<file path="config.mk">
export PLATFORM = ihp-sg13g2
export DESIGN_NAME = fetch_sequencer
export DESIGN_NICKNAME = d
export VERILOG_FILES = /design/src/rtl/fetch_sequencer.sv
export SDC_FILE = /design/constraint.sdc
export NUM_CORES = 1
export LEC_CHECK = 0
export BUFFER_PORTS_ARGS = -buffer_cell sg13g2_buf_1
export CORE_MARGIN = 35
export CORE_UTILIZATION = 54
export DETAILED_ROUTE_END_ITERATION = 10
export PLACE_DENSITY = 0.9
export REMOVE_ABC_BUFFERS = 1
export SLEW_MARGIN = 15
export SYNTH_ARGS = -nofsm -noshare
export SYNTH_HDL_FRONTEND = slang
export SYNTH_SLANG_ARGS = --single-unit
</file>
<file path="constraint.sdc">
create_clock -name clk -period 1.25 [get_ports clk]
set_input_delay 0.1875 -clock clk [delete_from_list [all_inputs] [get_ports clk]]
set_output_delay 0.1875 -clock clk [all_outputs]
set_load 0.05 [all_outputs]
</file>
<file path="src/rtl/fetch_sequencer.sv">
// Instruction fetch sequencer: walks a combinational instruction ROM from a
// start address, presents one word at a time through a valid/ready output
// register, and supports redirects, external stop requests and a self-halt
// encoding.
module fetch_sequencer #(
    parameter int                  ADDR_W     = 8,
    parameter int                  INSTR_W    = 9,
    parameter logic [INSTR_W-1:0]  HALT_INSTR = 9'h1FF
) (
    input  logic               clk,
    input  logic               rst_n,
    input  logic               start,
    input  logic [ADDR_W-1:0]  start_pc,
    output logic [ADDR_W-1:0]  rom_addr,
    input  logic [INSTR_W-1:0] rom_instr,
    output logic               instr_valid,
    output logic [INSTR_W-1:0] instr,
    output logic [ADDR_W-1:0]  instr_pc,
    input  logic               instr_ready,
    input  logic               branch_taken,
    input  logic [ADDR_W-1:0]  branch_target,
    input  logic               halt_req,
    output logic               busy,
    output logic               halted,
    output logic [15:0]        fetch_count
);

    typedef enum logic [1:0] {
        S_IDLE   = 2'd0,
        S_RUN    = 2'd1,
        S_DRAIN  = 2'd2,
        S_HALTED = 2'd3
    } state_t;

    state_t               r_state;
    logic [ADDR_W-1:0]    r_pc;
    logic                 r_instr_valid;
    logic [INSTR_W-1:0]   r_instr;
    logic [ADDR_W-1:0]    r_instr_pc;
    logic [15:0]          r_fetch_count;
    logic                 r_busy;
    logic                 r_halted;

    logic                 w_transfer;
    logic                 w_load_ok;
    logic [ADDR_W-1:0]    w_pc_inc;
    logic [15:0]          w_count_inc;

    // Handshake and arithmetic helpers shared by all states
    always_comb begin
        w_transfer  = r_instr_valid && instr_ready;
        w_load_ok   = !r_instr_valid || w_transfer;
        w_pc_inc    = r_pc + 1'b1;
        w_count_inc = (r_fetch_count == 16'hFFFF) ? r_fetch_count
                                                  : r_fetch_count + 16'd1;
    end

    // Sequencer FSM with its datapath; busy/halted are decoded from the next state
    always_ff @(posedge clk or negedge rst_n) begin
        if (!rst_n) begin
            r_state       <= S_IDLE;
            r_pc          <= '0;
            r_instr_valid <= 1'b0;
            r_instr       <= '0;
            r_instr_pc    <= '0;
            r_fetch_count <= '0;
            r_busy        <= 1'b0;
            r_halted      <= 1'b0;
        end else begin
            case (r_state)
                S_IDLE, S_HALTED: begin
                    if (start) begin
                        r_pc          <= start_pc;
                        r_fetch_count <= '0;
                        r_instr_valid <= 1'b0;
                        r_instr       <= '0;
                        r_instr_pc    <= '0;
                        r_state       <= S_RUN;
                        r_busy        <= 1'b1;
                        r_halted      <= 1'b0;
                    end
                end
                S_RUN: begin
                    if (branch_taken) begin
                        // Redirect flushes the held word without counting it
                        r_instr_valid <= 1'b0;
                        r_pc          <= branch_target;
                        if (halt_req) begin
                            r_state  <= S_HALTED;
                            r_busy   <= 1'b0;
                            r_halted <= 1'b1;
                        end
                    end else if (halt_req) begin
                        // Stop fetching; a word handed over this cycle still counts
                        if (w_transfer) begin
                            r_fetch_count <= w_count_inc;
                            r_instr_valid <= 1'b0;
                        end
                        r_state <= S_DRAIN;
                    end else begin
                        if (w_transfer) begin
                            r_fetch_count <= w_count_inc;
                        end
                        if (w_load_ok) begin
                            r_instr       <= rom_instr;
                            r_instr_pc    <= r_pc;
                            r_instr_valid <= 1'b1;
                            r_pc          <= w_pc_inc;
                            if (rom_instr == HALT_INSTR) begin
                                r_state <= S_DRAIN;
                            end
                        end
                    end
                end
                S_DRAIN: begin
                    // Wait for the last held word to leave, then stop
                    if (w_transfer) begin
                        r_fetch_count <= w_count_inc;
                    end
                    if (w_load_ok) begin
                        r_instr_valid <= 1'b0;
                        r_state       <= S_HALTED;
                        r_busy        <= 1'b0;
                        r_halted      <= 1'b1;
                    end
                end
                default: begin
                    r_state  <= S_IDLE;
                    r_busy   <= 1'b0;
                    r_halted <= 1'b0;
                end
            endcase
        end
    end

    assign rom_addr    = r_pc;
    assign instr_valid = r_instr_valid;
    assign instr       = r_instr;
    assign instr_pc    = r_instr_pc;
    assign fetch_count = r_fetch_count;
    assign busy        = r_busy;
    assign halted      = r_halted;

endmodule

</file>
# --- After elaboration in Yosys (flattened, before gate mapping) ---
# Cells that the tools add are included.
word_totals:
  elab_cells: 83
  output_inout_bits: 44
  in_bits: 31
  reg_bits: 46
op_classes:
  n_reduce_logical: 12
  n_eq_ne: 19
  add_sub_neg: 2
  mux: 42
ops:
  columns: ["op", "count"]
  rows:
  - ["16-bit two-way mux", 4]
  - ["8-bit two-way mux", 8]
  - ["16-bit case mux with 3 select lines", 1]
  - ["9-bit two-way mux", 4]
  - ["8-bit case mux with 2 select lines", 2]
  - ["9-bit case mux with 2 select lines", 1]
  - ["16-bit by 1-bit adder with 16-bit output, second input constant", 1]
  - ["16-bit equality test, second input constant", 1]
  - ["3-bit != test, second input constant", 5]
  - ["2-bit two-way mux", 7]
  - ["2-bit != test, second input constant", 7]
  - ["4-bit AND reduction", 3]
  - ["1-bit two-way mux", 11]
  - ["5-bit AND reduction", 2]
  - ["9-bit equality test, second input constant", 1]
  - ["1-bit case mux with 3 select lines", 3]
  - ["8-bit by 1-bit adder with 8-bit output, second input constant", 1]
  - ["4-bit != test, second input constant", 2]
  - ["2-bit case mux with 3 select lines", 1]
  - ["2-bit equality test, second input constant", 2]
  - ["2-bit by 1-bit equality test with 1-bit output, second input constant", 1]
  - ["2-bit zero test", 1]
  - ["2-bit AND reduction", 1]
  - ["2-bit nonzero test", 1]
  - ["4 further kinds", 4]

# --- Logic depth before layout (Yosys ltp) ---
# Gate-level depths: netlist of run 1.
logic_depth:
  depth_word: 6
  mapped_depth: 7

# --- Worst setup path after synthesis of run 1 ---
# Ideal clock, no wire load.
synth_path:
  kind: "register to register"
  start: "register r_fetch_count[0] (netlist: fetch_count[0])"
  end: "register r_fetch_count[12] (netlist: fetch_count[12])"
  synth_period_minus_slack_ns: 1.375
  t_arrival_ns: 1.249
  setup_slack_ns: -0.125
  path_stages_with_launch: 6
  t_required_ns: 1.124
  cell_sequence: "dfrbpq_1 > nand4_1 > or2_1 > nor4_2 > a21o_1 > nand3_1"
synth_between:
  elab_chain_len: 5
  word_cells_on_any_way: 6
  cone_classes: "add/sub: 1; eq/ne: 1; mux: 4"
synth_lines:
  columns: ["element", "line_no", "source"]
  rows:
  - ["start, declared", "40", "logic [15:0] r_fetch_count;"]
  - ["start signal, assigned", "96", "r_fetch_count <= w_count_inc;"]
  - ["start signal, assigned", "102", "r_fetch_count <= w_count_inc;"]
  - ["start signal, assigned", "118", "r_fetch_count <= w_count_inc;"]
  - ["16-bit by 1-bit adder with 16-bit output / 16-bit equality test (equally long branches)", "55, 54", null]
  - ["16-bit two-way mux (*)", "54", "w_count_inc = (r_fetch_count == 16'hFFFF) ? r_fetch_count"]
  - ["16-bit two-way mux (*)", "95, 101, 117", null]
  - ["16-bit two-way mux", "84", "if (branch_taken) begin"]
  - ["16-bit case mux with 3 select lines (*)", "70", "case (r_state)"]
# Every way passes the cells marked *; elsewhere a longest branch is shown, timed or not. The select of a mux whose other input is x is not followed.
# A chain may end at the register's enable or synchronous reset.

# --- Worst setup path after layout of run 1 ---
layout_path:
  start: "register r_state[1]"
  end: "register r_fetch_count[13] (netlist: fetch_count[13])"
layout_between:
  elab_chain_len: 4
  word_cells_on_any_way: 9
  cone_classes: "eq/ne: 5; mux: 1; reduce/logical: 3"
layout_lines:
  columns: ["element", "line_no", "source"]
  rows:
  - ["start, declared", "35", "state_t r_state;"]
  - ["start signal, assigned", "61", "r_state <= S_IDLE;"]
  - ["start signal, assigned", "78", "r_state <= S_RUN;"]
  - ["start signal, assigned", "89", "r_state <= S_HALTED;"]
  - ["2-bit equality test / 2-bit zero test (equally long branches)", "70", null]
  - ["2-bit OR reduction", "70", null]
  - ["2-bit != test (no source line)", null, null]
  - ["2-bit AND reduction (no source line)", null, null]
# Parallel ways exist; a longest one is shown, timed or not.

==> impl_metrics.json, run 1 <==
{
  "die_w_um": 164,
  "crit_path_start": "r_state[1]",
  "r2r_start": "r_state[1]",
  "worstPathRequired_ns": 1.36,
  "cts_root_buf": "buf_4",
  "cts_sinks": 46,
  "io_buffers": 74,
  "yosys_warnings": 1,
  "clk_path_buf_depth": 2,
  "setup_viol": 0,
  "end_kind": "flop",
  "path_class": "reg -> reg",
  "drive_gt1_frac": 0.0833,
  "drt_wl_total_mm": 11.9,
  "yosysUniqueCellTypes": 30,
  "synth_comb_area_leader": "simple AND/OR/NAND/NOR gates",
  "clk_pin_slew_ns": 0.05,
  "min_path_cells": 3,
  "reg2reg_depth": 7,
  "start_util": 0.558,
  "drt_iter0_drc": 180,
  "rows": 24,
  "grt_pass1_vias": 2512,
  "fin_crit_sh": 0.959,
  "hold-worst-slack_ns": 0.174,
  "core_mm2": 0.00849,
  "metal4_usage": 0,
  "timing.slew.headroom": 0.897,
  "final_common_cell": "buf_1",
  "synthXorXnorAreaFrac": 0.00306,
  "skew_ns": 0.00585,
  "metal3_usage": 0.0833,
  "vias": 2635,
  "synth-simple-area-share": 0.248,
  "cts_hold_buf": 0,
  "maxCapViolCount": 0,
  "synth_cells": 293,
  "vdd_drop_max_mv": 12.1,
  "r2r_end": "fetch_count[13]",
  "ys_seq_elements": 46,
  "io_pins": 75,
  "grt_pass1_wl_mm": 17.4,
  "post_drt_wl_per_cell_um": 28.4,
  "num_antenna_cells": 0,
  "hp-start": "start_pc[2]",
  "dieHeight_um": 164,
  "utilization": 0.682,
  "drv_fanout": 0,
  "final_cell_mix": "114 x buf_1, 42 x dfrbpq_1, 36 x o21ai_1, 22 x and2_1, 20 x mux2_1",
  "grt_busiest_layer": "Metal2",
  "die_area_mm2": 0.0268,
  "gp_congestion": 0.533,
  "fin_area_mm2": 0.00579,
  "min_to": "rom_addr[2]",
  "synth_compound_area_frac": 0.149,
  "ant_nets": 0,
  "cts.htree.levels": 3,
  "taps": 0,
  "clk-insertion-delay-late_ns": 0.23,
  "hpwl_mm": 9.78,
  "drt_pre_antenna_iters": 4,
  "hold_violations": 0,
  "fmax_mhz": 834,
  "grtUsageTotal": 0.0588,
  "p_leak_nw": 197,
  "overflow": 0,
  "syn_to_final_growth_pct": 22.3,
  "grtUsagemetal2": 0.160,
  "hp-class": "in -> reg",
  "grt_max_degree": 9,
  "cts_tree": "done",
  "arrival_ns": 1.31,
  "synth_ff_type": "dfrbpq_1",
  "final_nets": 451,
  "fin_crit_ns": 1.20,
  "synth.mux.area_fraction": 0.0766,
  "worst_setup_path_start_kind": "flop",
  "maxSlewViolCount": 0,
  "seq_area_frac_synth": 0.476,
  "placed_area_mm2": 0.00558,
  "cp_max_fo": 8,
  "netlist_area_mm2": 0.00474,
  "viasPerCell": 6.27,
  "power_density_mw_per_mm2": 1120,
  "power.total_w": 0.00646,
  "worstMarginPinSlew_ns": 0.259,
  "syn_area_per_cell_um2": 16.2,
  "rrSetupSlack_ns": 0.05,
  "cts_buffers": 9,
  "antenna_found_initial": 0,
  "status": "finished clean",
  "drcViolationCount": 0
}
logic make-up (layout without fill, tap and decap cells):
logic type	after synthesis	in the layout
buf+inv	31	158
simple gates	124	124
compound gates	71	71
flops	46	46
xor+xnor	1	1
mux	20	20
worst max-delay path by stage:
stage | to | slack, ns | cells after the start
global route | rom_addr[0] | -0.03 | 7
CTS | instr_pc[5] | 0.01 | 4
finish | fetch_count[13] | 0.05 | 7
floorplan | rom_addr[7] | -0.39 | 5
global placement | fetch_count[14] | 0.06 | 6
detailed placement | instr_pc[5] | 0.02 | 5
sequential cells by signal (all words and copies together) (netlist names):
name / cells
rom_addr: 8
instr_valid: 1
instr_pc: 8
halted: 1
fetch_count: 16
r_state: 2
instr: 9
busy: 1
per-stage QoR:
stage	worst slack, ns	TNS (ns)	cells
CTS	0.0110	0	414
global route	-0.0250	-0.128	420
floorplan	-0.388	-7.75	278
finish	0.0515	0	420
global placement	0.0626	0	403
detailed placement	0.0212	0	403
metal layers:
metal	share of wire	routed length (µm)	vias to the layer above
Metal5	0.0046	55	-
Metal4	0.043	510	4
Metal3	0.39	4690	98
Metal2	0.56	6690	1202
Metal1	-	-	1331
cell type report:
type	count	area [µm²]
Fill cell	433	2700
Timing Repair Buffer	131	1040
Inverter	16	87.1
Clock inverter	2	10.9
Sequential cell	46	2260
Clock buffer	9	131
Multi-Input combinational cell	216	2270
cell usage after synthesis (all sizes together) (5+ instances only):
master | n | area share
dfrbpq | 46 | 0.48
o21ai | 36 | 0.069
and2 | 22 | 0.042
mux2 | 20 | 0.077
a21oi | 18 | 0.034
nor2 | 17 | 0.026
inv | 16 | 0.018
nand2 | 16 | 0.025
buf | 15 | 0.029
nand3 | 15 | 0.029
nand4 | 14 | 0.032
nand2b | 10 | 0.019
a21o | 9 | 0.024
nor3 | 6 | 0.013
and3 | 5 | 0.013
worst max-delay path: stages (launching register included):
cell and delay [ns]:
dfrbpq_2 0.22, buf_2 0.11, nor2b_1 0.09, nand2b_1 0.10, a21oi_1 0.20, buf_1 0.16, o21ai_1 0.07, a21o_1 0.13
power breakdown:
group | switching, W | internal, W | total, W
combinational | 0.00188 | 0.00100 | 0.00289
sequential | 0.000282 | 0.00271 | 0.00299
clock | 0.000315 | 0.000269 | 0.000585
repair_timing:
item	4_1_cts	5_1_grt
setup buffers	0	6
endpoints found under the setup margin	0	35
resized for setup	0	12
(Power assumes the default switching activity.)
==> run 2: changes to the inputs <==
--- a/config.mk
+++ b/config.mk
@@ -5,11 +5,12 @@
 export SDC_FILE = /design/constraint.sdc
 export NUM_CORES = 1
 export LEC_CHECK = 0
+export ABC_AREA = 1
 export BUFFER_PORTS_ARGS = -buffer_cell sg13g2_buf_1
 export CORE_MARGIN = 35
-export CORE_UTILIZATION = 54
+export CORE_UTILIZATION = 53
 export DETAILED_ROUTE_END_ITERATION = 10
-export PLACE_DENSITY = 0.9
+export PLACE_DENSITY = 0.89
 export REMOVE_ABC_BUFFERS = 1
 export SLEW_MARGIN = 15
 export SYNTH_ARGS = -nofsm -noshare
==> impl_metrics.json, run 2 <==
{
  "synth_common_cells": "48 x inv_1, 46 x dfrbpq_1, 35 x nor2_1, 32 x nand2_1, 30 x nand3_1",
  "fin_crit_sh": 1.23,
  "arrival_ns": 1.64,
  "ys_seq_elements": 46,
  "post_drt_wl_per_cell_um": 24.8,
  "io_buffers": 74,
  "yosysMostFrequentCell": "inv_1",
  "violations": "setup timing",
  "clk-insertion-delay-late_ns": 0.23,
  "hp-class": "in -> reg",
  "drive_gt1_frac": 0.150,
  "final_common_cell": "buf_1",
  "synth.largest_area_cell": "dfrbpq_1",
  "rsz0062_at_grt": "true",
  "drt_wl_total_mm": 11.2,
  "synth_top_area_share": 0.499,
  "setup_viol": 17,
  "seq_area_frac_synth": 0.499,
  "clk_path_buf_depth": 2,
  "core_mm2": 0.00801,
  "die_area_mm2": 0.0263,
  "yosys_warnings": 1,
  "power.total_w": 0.00606,
  "cp_max_fo": 7,
  "cts_root_buf": "buf_4",
  "maxCapViolCount": 0,
  "grt_pass1_wl_mm": 16.5,
  "status": "finished with violations",
  "ant_nets": 0,
  "reg2reg_depth": 13,
  "fmax_mhz": 653,
  "grt_pass1_vias": 2534,
  "placed_area_mm2": 0.00546,
  "drt_pre_antenna_iters": 4,
  "power_density_mw_per_mm2": 1050,
  "gp_congestion": 0.566,
  "cts_buffers": 9,
  "cts_sinks": 46,
  "worst_setup_path_start_kind": "flop",
  "hold_violations": 0,
  "maxSlewViolCount": 0,
  "syn_to_final_growth_pct": 27.2,
  "vdd_drop_max_mv": 10.5,
  "antenna_found_initial": 0,
  "cts_tree": "done",
  "synth.area.top_cells": "dfrbpq_1 50%, nand3_1 6.0%, inv_1 5.8%, nor2_1 5.6%, nand2_2 5.5%",
  "largest_reg_flops": 16,
  "die_w_um": 162,
  "synth_cells": 309,
  "final_nets": 483,
  "setup_slack_ns": -0.283,
  "drt_iter0_drc": 135,
  "dieHeight_um": 162,
  "rows": 23,
  "synth_ff_type": "dfrbpq_1",
  "fin_cells": 452,
  "hold-worst-slack_ns": 0.137,
  "skew_ns": 0.00627,
  "final_cell_mix": "129 x buf_1, 48 x inv_1, 44 x dfrbpq_1, 35 x nand2_2, 33 x nor2_1",
  "vias": 2540,
  "path_class": "reg -> reg",
  "syn_area_per_cell_um2": 14.6,
  "netlist_area_mm2": 0.00452,
  "fin_area_mm2": 0.00574,
  "taps": 0,
  "end_kind": "flop",
  "overflow": 0,
  "clk_pin_slew_ns": 0.04,
  "min_path_cells": 3,
  "io_pins": 75,
  "grt_max_degree": 9,
  "fin_crit_ns": 1.53,
  "worstMarginPinSlew_ns": 0.254,
  "num_antenna_cells": 0,
  "grtUsageTotal": 0.0556,
  "cts.htree.levels": 3,
  "timing.slew.headroom": 0.899,
  "p_leak_nw": 172,
  "utilization": 0.717,
  "worstPathRequired_ns": 1.36,
  "drv_fanout": 0,
  "start_util": 0.564,
  "fillers": 390,
  "viasPerCell": 5.62,
  "dp_cells": 431,
  "drcViolationCount": 0,
  "hpwl_mm": 9.07,
  "yosysUniqueCellTypes": 25
}
[run 2: cell count changes after synthesis, sizes merged, moves of 15 or more]
| cell | change |
|---|---|
| nand2 | +39 |
| inv | +32 |
| o21ai | -22 |
| and2 | -21 |
| nor3 | +20 |
| mux2 | -19 |
| nor2 | +19 |
| nand3 | +15 |
[run 2: worst paths after layout]
path | start | to | slack, ns
setup / recovery | fetch_count[0] | fetch_count[13] | -0.28
hold reg to reg | instr[5] | instr[5] | 0.30
setup reg to reg | fetch_count[0] | fetch_count[13] | -0.28
hold / removal | rom_instr[3] | instr[3] | 0.14
max in group asynchronous | rst_n | fetch_count[4] | 0.64
min in group asynchronous | rst_n | rom_addr[0] | 0.26
[run 2: kinds of logic after synthesis]
| group | share of synthesized area |
|---|---|
| compound gates | 0.104 |
| xor+xnor | 0.00321 |
| flops | 0.499 |
| mux | 0.00402 |
| simple gates | 0.310 |
| buf+inv | 0.0796 |
[run 2: worst max-delay path: stages, from the launching register on]
cell      delay, ns
dfrbpq_2       0.19
nand2_2        0.06
nor3_2         0.09
nand4_1        0.16
nor3_2         0.11
nand4_1        0.17
nor3_2         0.11
nand3_1        0.14
nand2_2        0.06
nand2_2        0.07
nand2_2        0.07
buf_8          0.10
nand2_2        0.05
nand2_2        0.03
[run 2: power breakdown]
part / switching (W) / internal (W) / total [W]
Clock: 0.000323 / 0.000270 / 0.000593
Sequential: 0.000143 / 0.00257 / 0.00271
Combinational: 0.00187 / 0.000886 / 0.00275
[run 2: metal layers]
| layer | vias to the layer above | routed length (µm) | track usage | part of all wire |
|---|---|---|---|---|
| Metal1 | 1341 | - | - | - |
| Metal2 | 1134 | 5830 | 0.132 | 0.52 |
| Metal3 | 65 | 5070 | 0.0947 | 0.45 |
| Metal4 | 0 | 296 | 0 | 0.026 |
| Metal5 | - | 0 | 0 | 0 |
[run 2: what timing repair did]
action	in CTS	in global routing
gates cloned	0	0
setup buffers	7	3
hold buffers	0	0
setup endpoints to repair	18	36
pin swaps	0	1
resized for setup	14	10
[run 2: layout make-up]
type,instances,area (µm²),area share
multi-input cells,204,1950,0.340
flip-flops and latches,46,2260,0.393
repair buffers,143,1130,0.196
clock inverters,2,10.9,0.00190
inverters,48,265,0.0461
clock buffers,9,131,0.0227
[run 2: stage by stage]
stage | setup slack, ns | setup TNS, ns
finish | -0.283 | -4.48
global route | -0.421 | -7.47
CTS | -0.235 | -3.65
detailed placement | -0.266 | -4.08
global placement | -0.169 | -2.46
floorplan | -0.712 | -24.35
==> run 3: changes to the inputs <==
--- a/config.mk
+++ b/config.mk
@@ -5,12 +5,11 @@
 export SDC_FILE = /design/constraint.sdc
 export NUM_CORES = 1
 export LEC_CHECK = 0
-export ABC_AREA = 1
 export BUFFER_PORTS_ARGS = -buffer_cell sg13g2_buf_1
 export CORE_MARGIN = 35
-export CORE_UTILIZATION = 53
+export CORE_UTILIZATION = 54
 export DETAILED_ROUTE_END_ITERATION = 10
-export PLACE_DENSITY = 0.89
+export PLACE_DENSITY = 0.9
 export REMOVE_ABC_BUFFERS = 1
 export SLEW_MARGIN = 15
 export SYNTH_ARGS = -nofsm -noshare
==> constraint.sdc (replaced) <==
create_clock -name clk -period 1.25 [get_ports clk]
set_input_delay 0.1875 -clock clk [delete_from_list [all_inputs] [get_ports clk]]
set_output_delay 0.1875 -clock clk [all_outputs]
set_load 0.02 [all_outputs]
==> impl_metrics.json, run 3 (synthesis results as in run 1) <==
{
  "status": "finished clean",
  "cts_hold_buf": 0,
  "io_pins": 75,
  "p_int_w": 0.00397,
  "worst_setup_path_start_kind": "flop",
  "clk-insertion-delay-late_ns": 0.23,
  "cts_sinks": 46,
  "fin_area_mm2": 0.00583,
  "hp-start": "start_pc[2]",
  "rrSetupSlack_ns": 0.03,
  "wl_metal3_mm": 4.66,
  "hp-class": "in -> reg",
  "ant_nets": 0,
  "setup_viol": 0,
  "fin_crit_ns": 1.22,
  "vdd_drop_max_mv": 9.01,
  "gp_congestion": 0.534,
  "grt_pass1_vias": 2558,
  "timing.slew.headroom": 0.910,
  "wl_metal4_um": 556,
  "dieHeight_um": 164,
  "drt_pre_antenna_iters": 4,
  "die_area_mm2": 0.0268,
  "min_to": "rom_addr[2]",
  "maxCapViolCount": 0,
  "core_mm2": 0.00849,
  "p_leak_nw": 196,
  "drcViolationCount": 0,
  "vias": 2658,
  "r2r_end": "fetch_count[14]",
  "grt_pass1_wl_mm": 17.6,
  "num_antenna_cells": 0,
  "die_w_um": 164,
  "fmax_mhz": 819,
  "end_kind": "flop",
  "placed_area_mm2": 0.00558,
  "start_util": 0.558,
  "drt_wl_total_mm": 12.0,
  "hold_violations": 0,
  "power_frac_seq": 0.502,
  "hold-worst-slack_ns": 0.179,
  "worstMarginPinSlew_ns": 0.226,
  "syn_to_final_growth_pct": 23.0,
  "drt_iter0_drc": 177,
  "utilization": 0.686,
  "path_class": "reg -> reg",
  "largest_reg_flops": 16,
  "io_buffers": 74,
  "drive_gt1_frac": 0.0898,
  "drv_fanout": 0,
  "switchingPower_w": 0.00196,
  "crit_buf_inv": 1,
  "cts_tree": "done",
  "clk_pin_slew_ns": 0.05,
  "overflow": 0,
  "r2r_start": "fetch_count[1]",
  "fin_crit_sh": 0.977,
  "sw_frac_of_total": 0.330,
  "post_drt_wl_per_cell_um": 28.3,
  "clk_path_buf_depth": 2,
  "cts_buffers": 9,
  "antenna_found_initial": 0,
  "slowest_stage": "dfrbpq_1",
  "maxSlewViolCount": 0,
  "worstPathRequired_ns": 1.36,
  "hpwl_mm": 9.75,
  "skew_ns": 0.00462,
  "cp.depth": 5,
  "crit_path_start": "fetch_count[1]",
  "power_density_mw_per_mm2": 1020,
  "grt_max_degree": 9,
  "cp_max_fo": 5,
  "final_common_cell": "buf_1",
  "grtUsageTotal": 0.0592,
  "combPwrFrac": 0.398,
  "rsz0062_at_grt": "true",
  "rows": 24,
  "p_clk_frac": 0.099,
  "reg2reg_depth": 5,
  "final_nets": 454,
  "final_cell_mix": "116 x buf_1, 42 x dfrbpq_1, 36 x o21ai_1, 22 x and2_1, 20 x mux2_1",
  "cts.htree.levels": 3,
  "critical-path-top-delay-family": "simple AND/OR/NAND/NOR gates",
  "arrival_ns": 1.33,
  "taps": 0,
  "viasPerCell": 6.28,
  "drt-metal2-wl_mm": 6.76,
  "path_cells": "nand4_1 -> buf_2 -> nor4_2 -> nand3_1 -> mux2_1",
  "critPathMaxStageDelay_ns": 0.23,
  "min_path_cells": 3,
  "cts_root_buf": "buf_4"
}
run 3: power groups by stage:
| stage | registers (W) | logic (W) | clock network, W |
|---|---|---|---|
| 2_1_floorplan | 0.00322 | 0.00114 | 0 |
| 3_5_place_dp | 0.00299 | 0.00232 | 0 |
| 4_1_cts | 0.00297 | 0.00232 | 0.000602 |
| 6_report | 0.00298 | 0.00236 | 0.000590 |
| 5_1_grt | 0.00303 | 0.00259 | 0.000655 |
| 3_3_place_gp | 0.00297 | 0.00224 | 0 |
run 3: cell type report:
cell class / count / area (µm²)
Timing Repair Buffer: 134 / 1050
Fill cell: 425 / 2670
Clock buffer: 9 / 131
Multi-Input combinational cell: 216 / 2280
Inverter: 16 / 87.1
Sequential cell: 46 / 2260
Clock inverter: 2 / 10.9
run 3: through the flow:
step,total power [W],cells,setup TNS [ns],setup slack (ns)
4_1_cts,0.00589,415,0,0.0243
3_5_place_dp,0.00531,404,0,0.0165
5_1_grt,0.00628,423,-0.0799,-0.0288
6_report,0.00593,423,0,0.0287
2_1_floorplan,0.00436,278,-6.97,-0.388
3_3_place_gp,0.00521,404,0,0.0644
run 3: metal layers:
layer,vias to the layer above,part of all wire,track usage
Metal2,1227,0.56,0.163
Metal5,-,0,0
Metal1,1337,-,-
Metal3,94,0.39,0.0820
Metal4,0,0.046,0.000840
run 3: worst max path at each step:
stage / to
floorplan: rom_addr[7]
global placement: instr[0]
detailed placement: fetch_count[14]
CTS: instr[1]
global route: fetch_count[13]
finish: fetch_count[14]
run 3: repair_timing:
item | 4_1_cts | 5_1_grt
resized for setup | 0 | 14
endpoints found under the setup margin | 0 | 35
setup buffers | 0 | 8
run 3: worst min-delay path, stage by stage:
cell and delay (ns):
buf_1 0.06, a21oi_1 0.07, o21ai_1 0.05
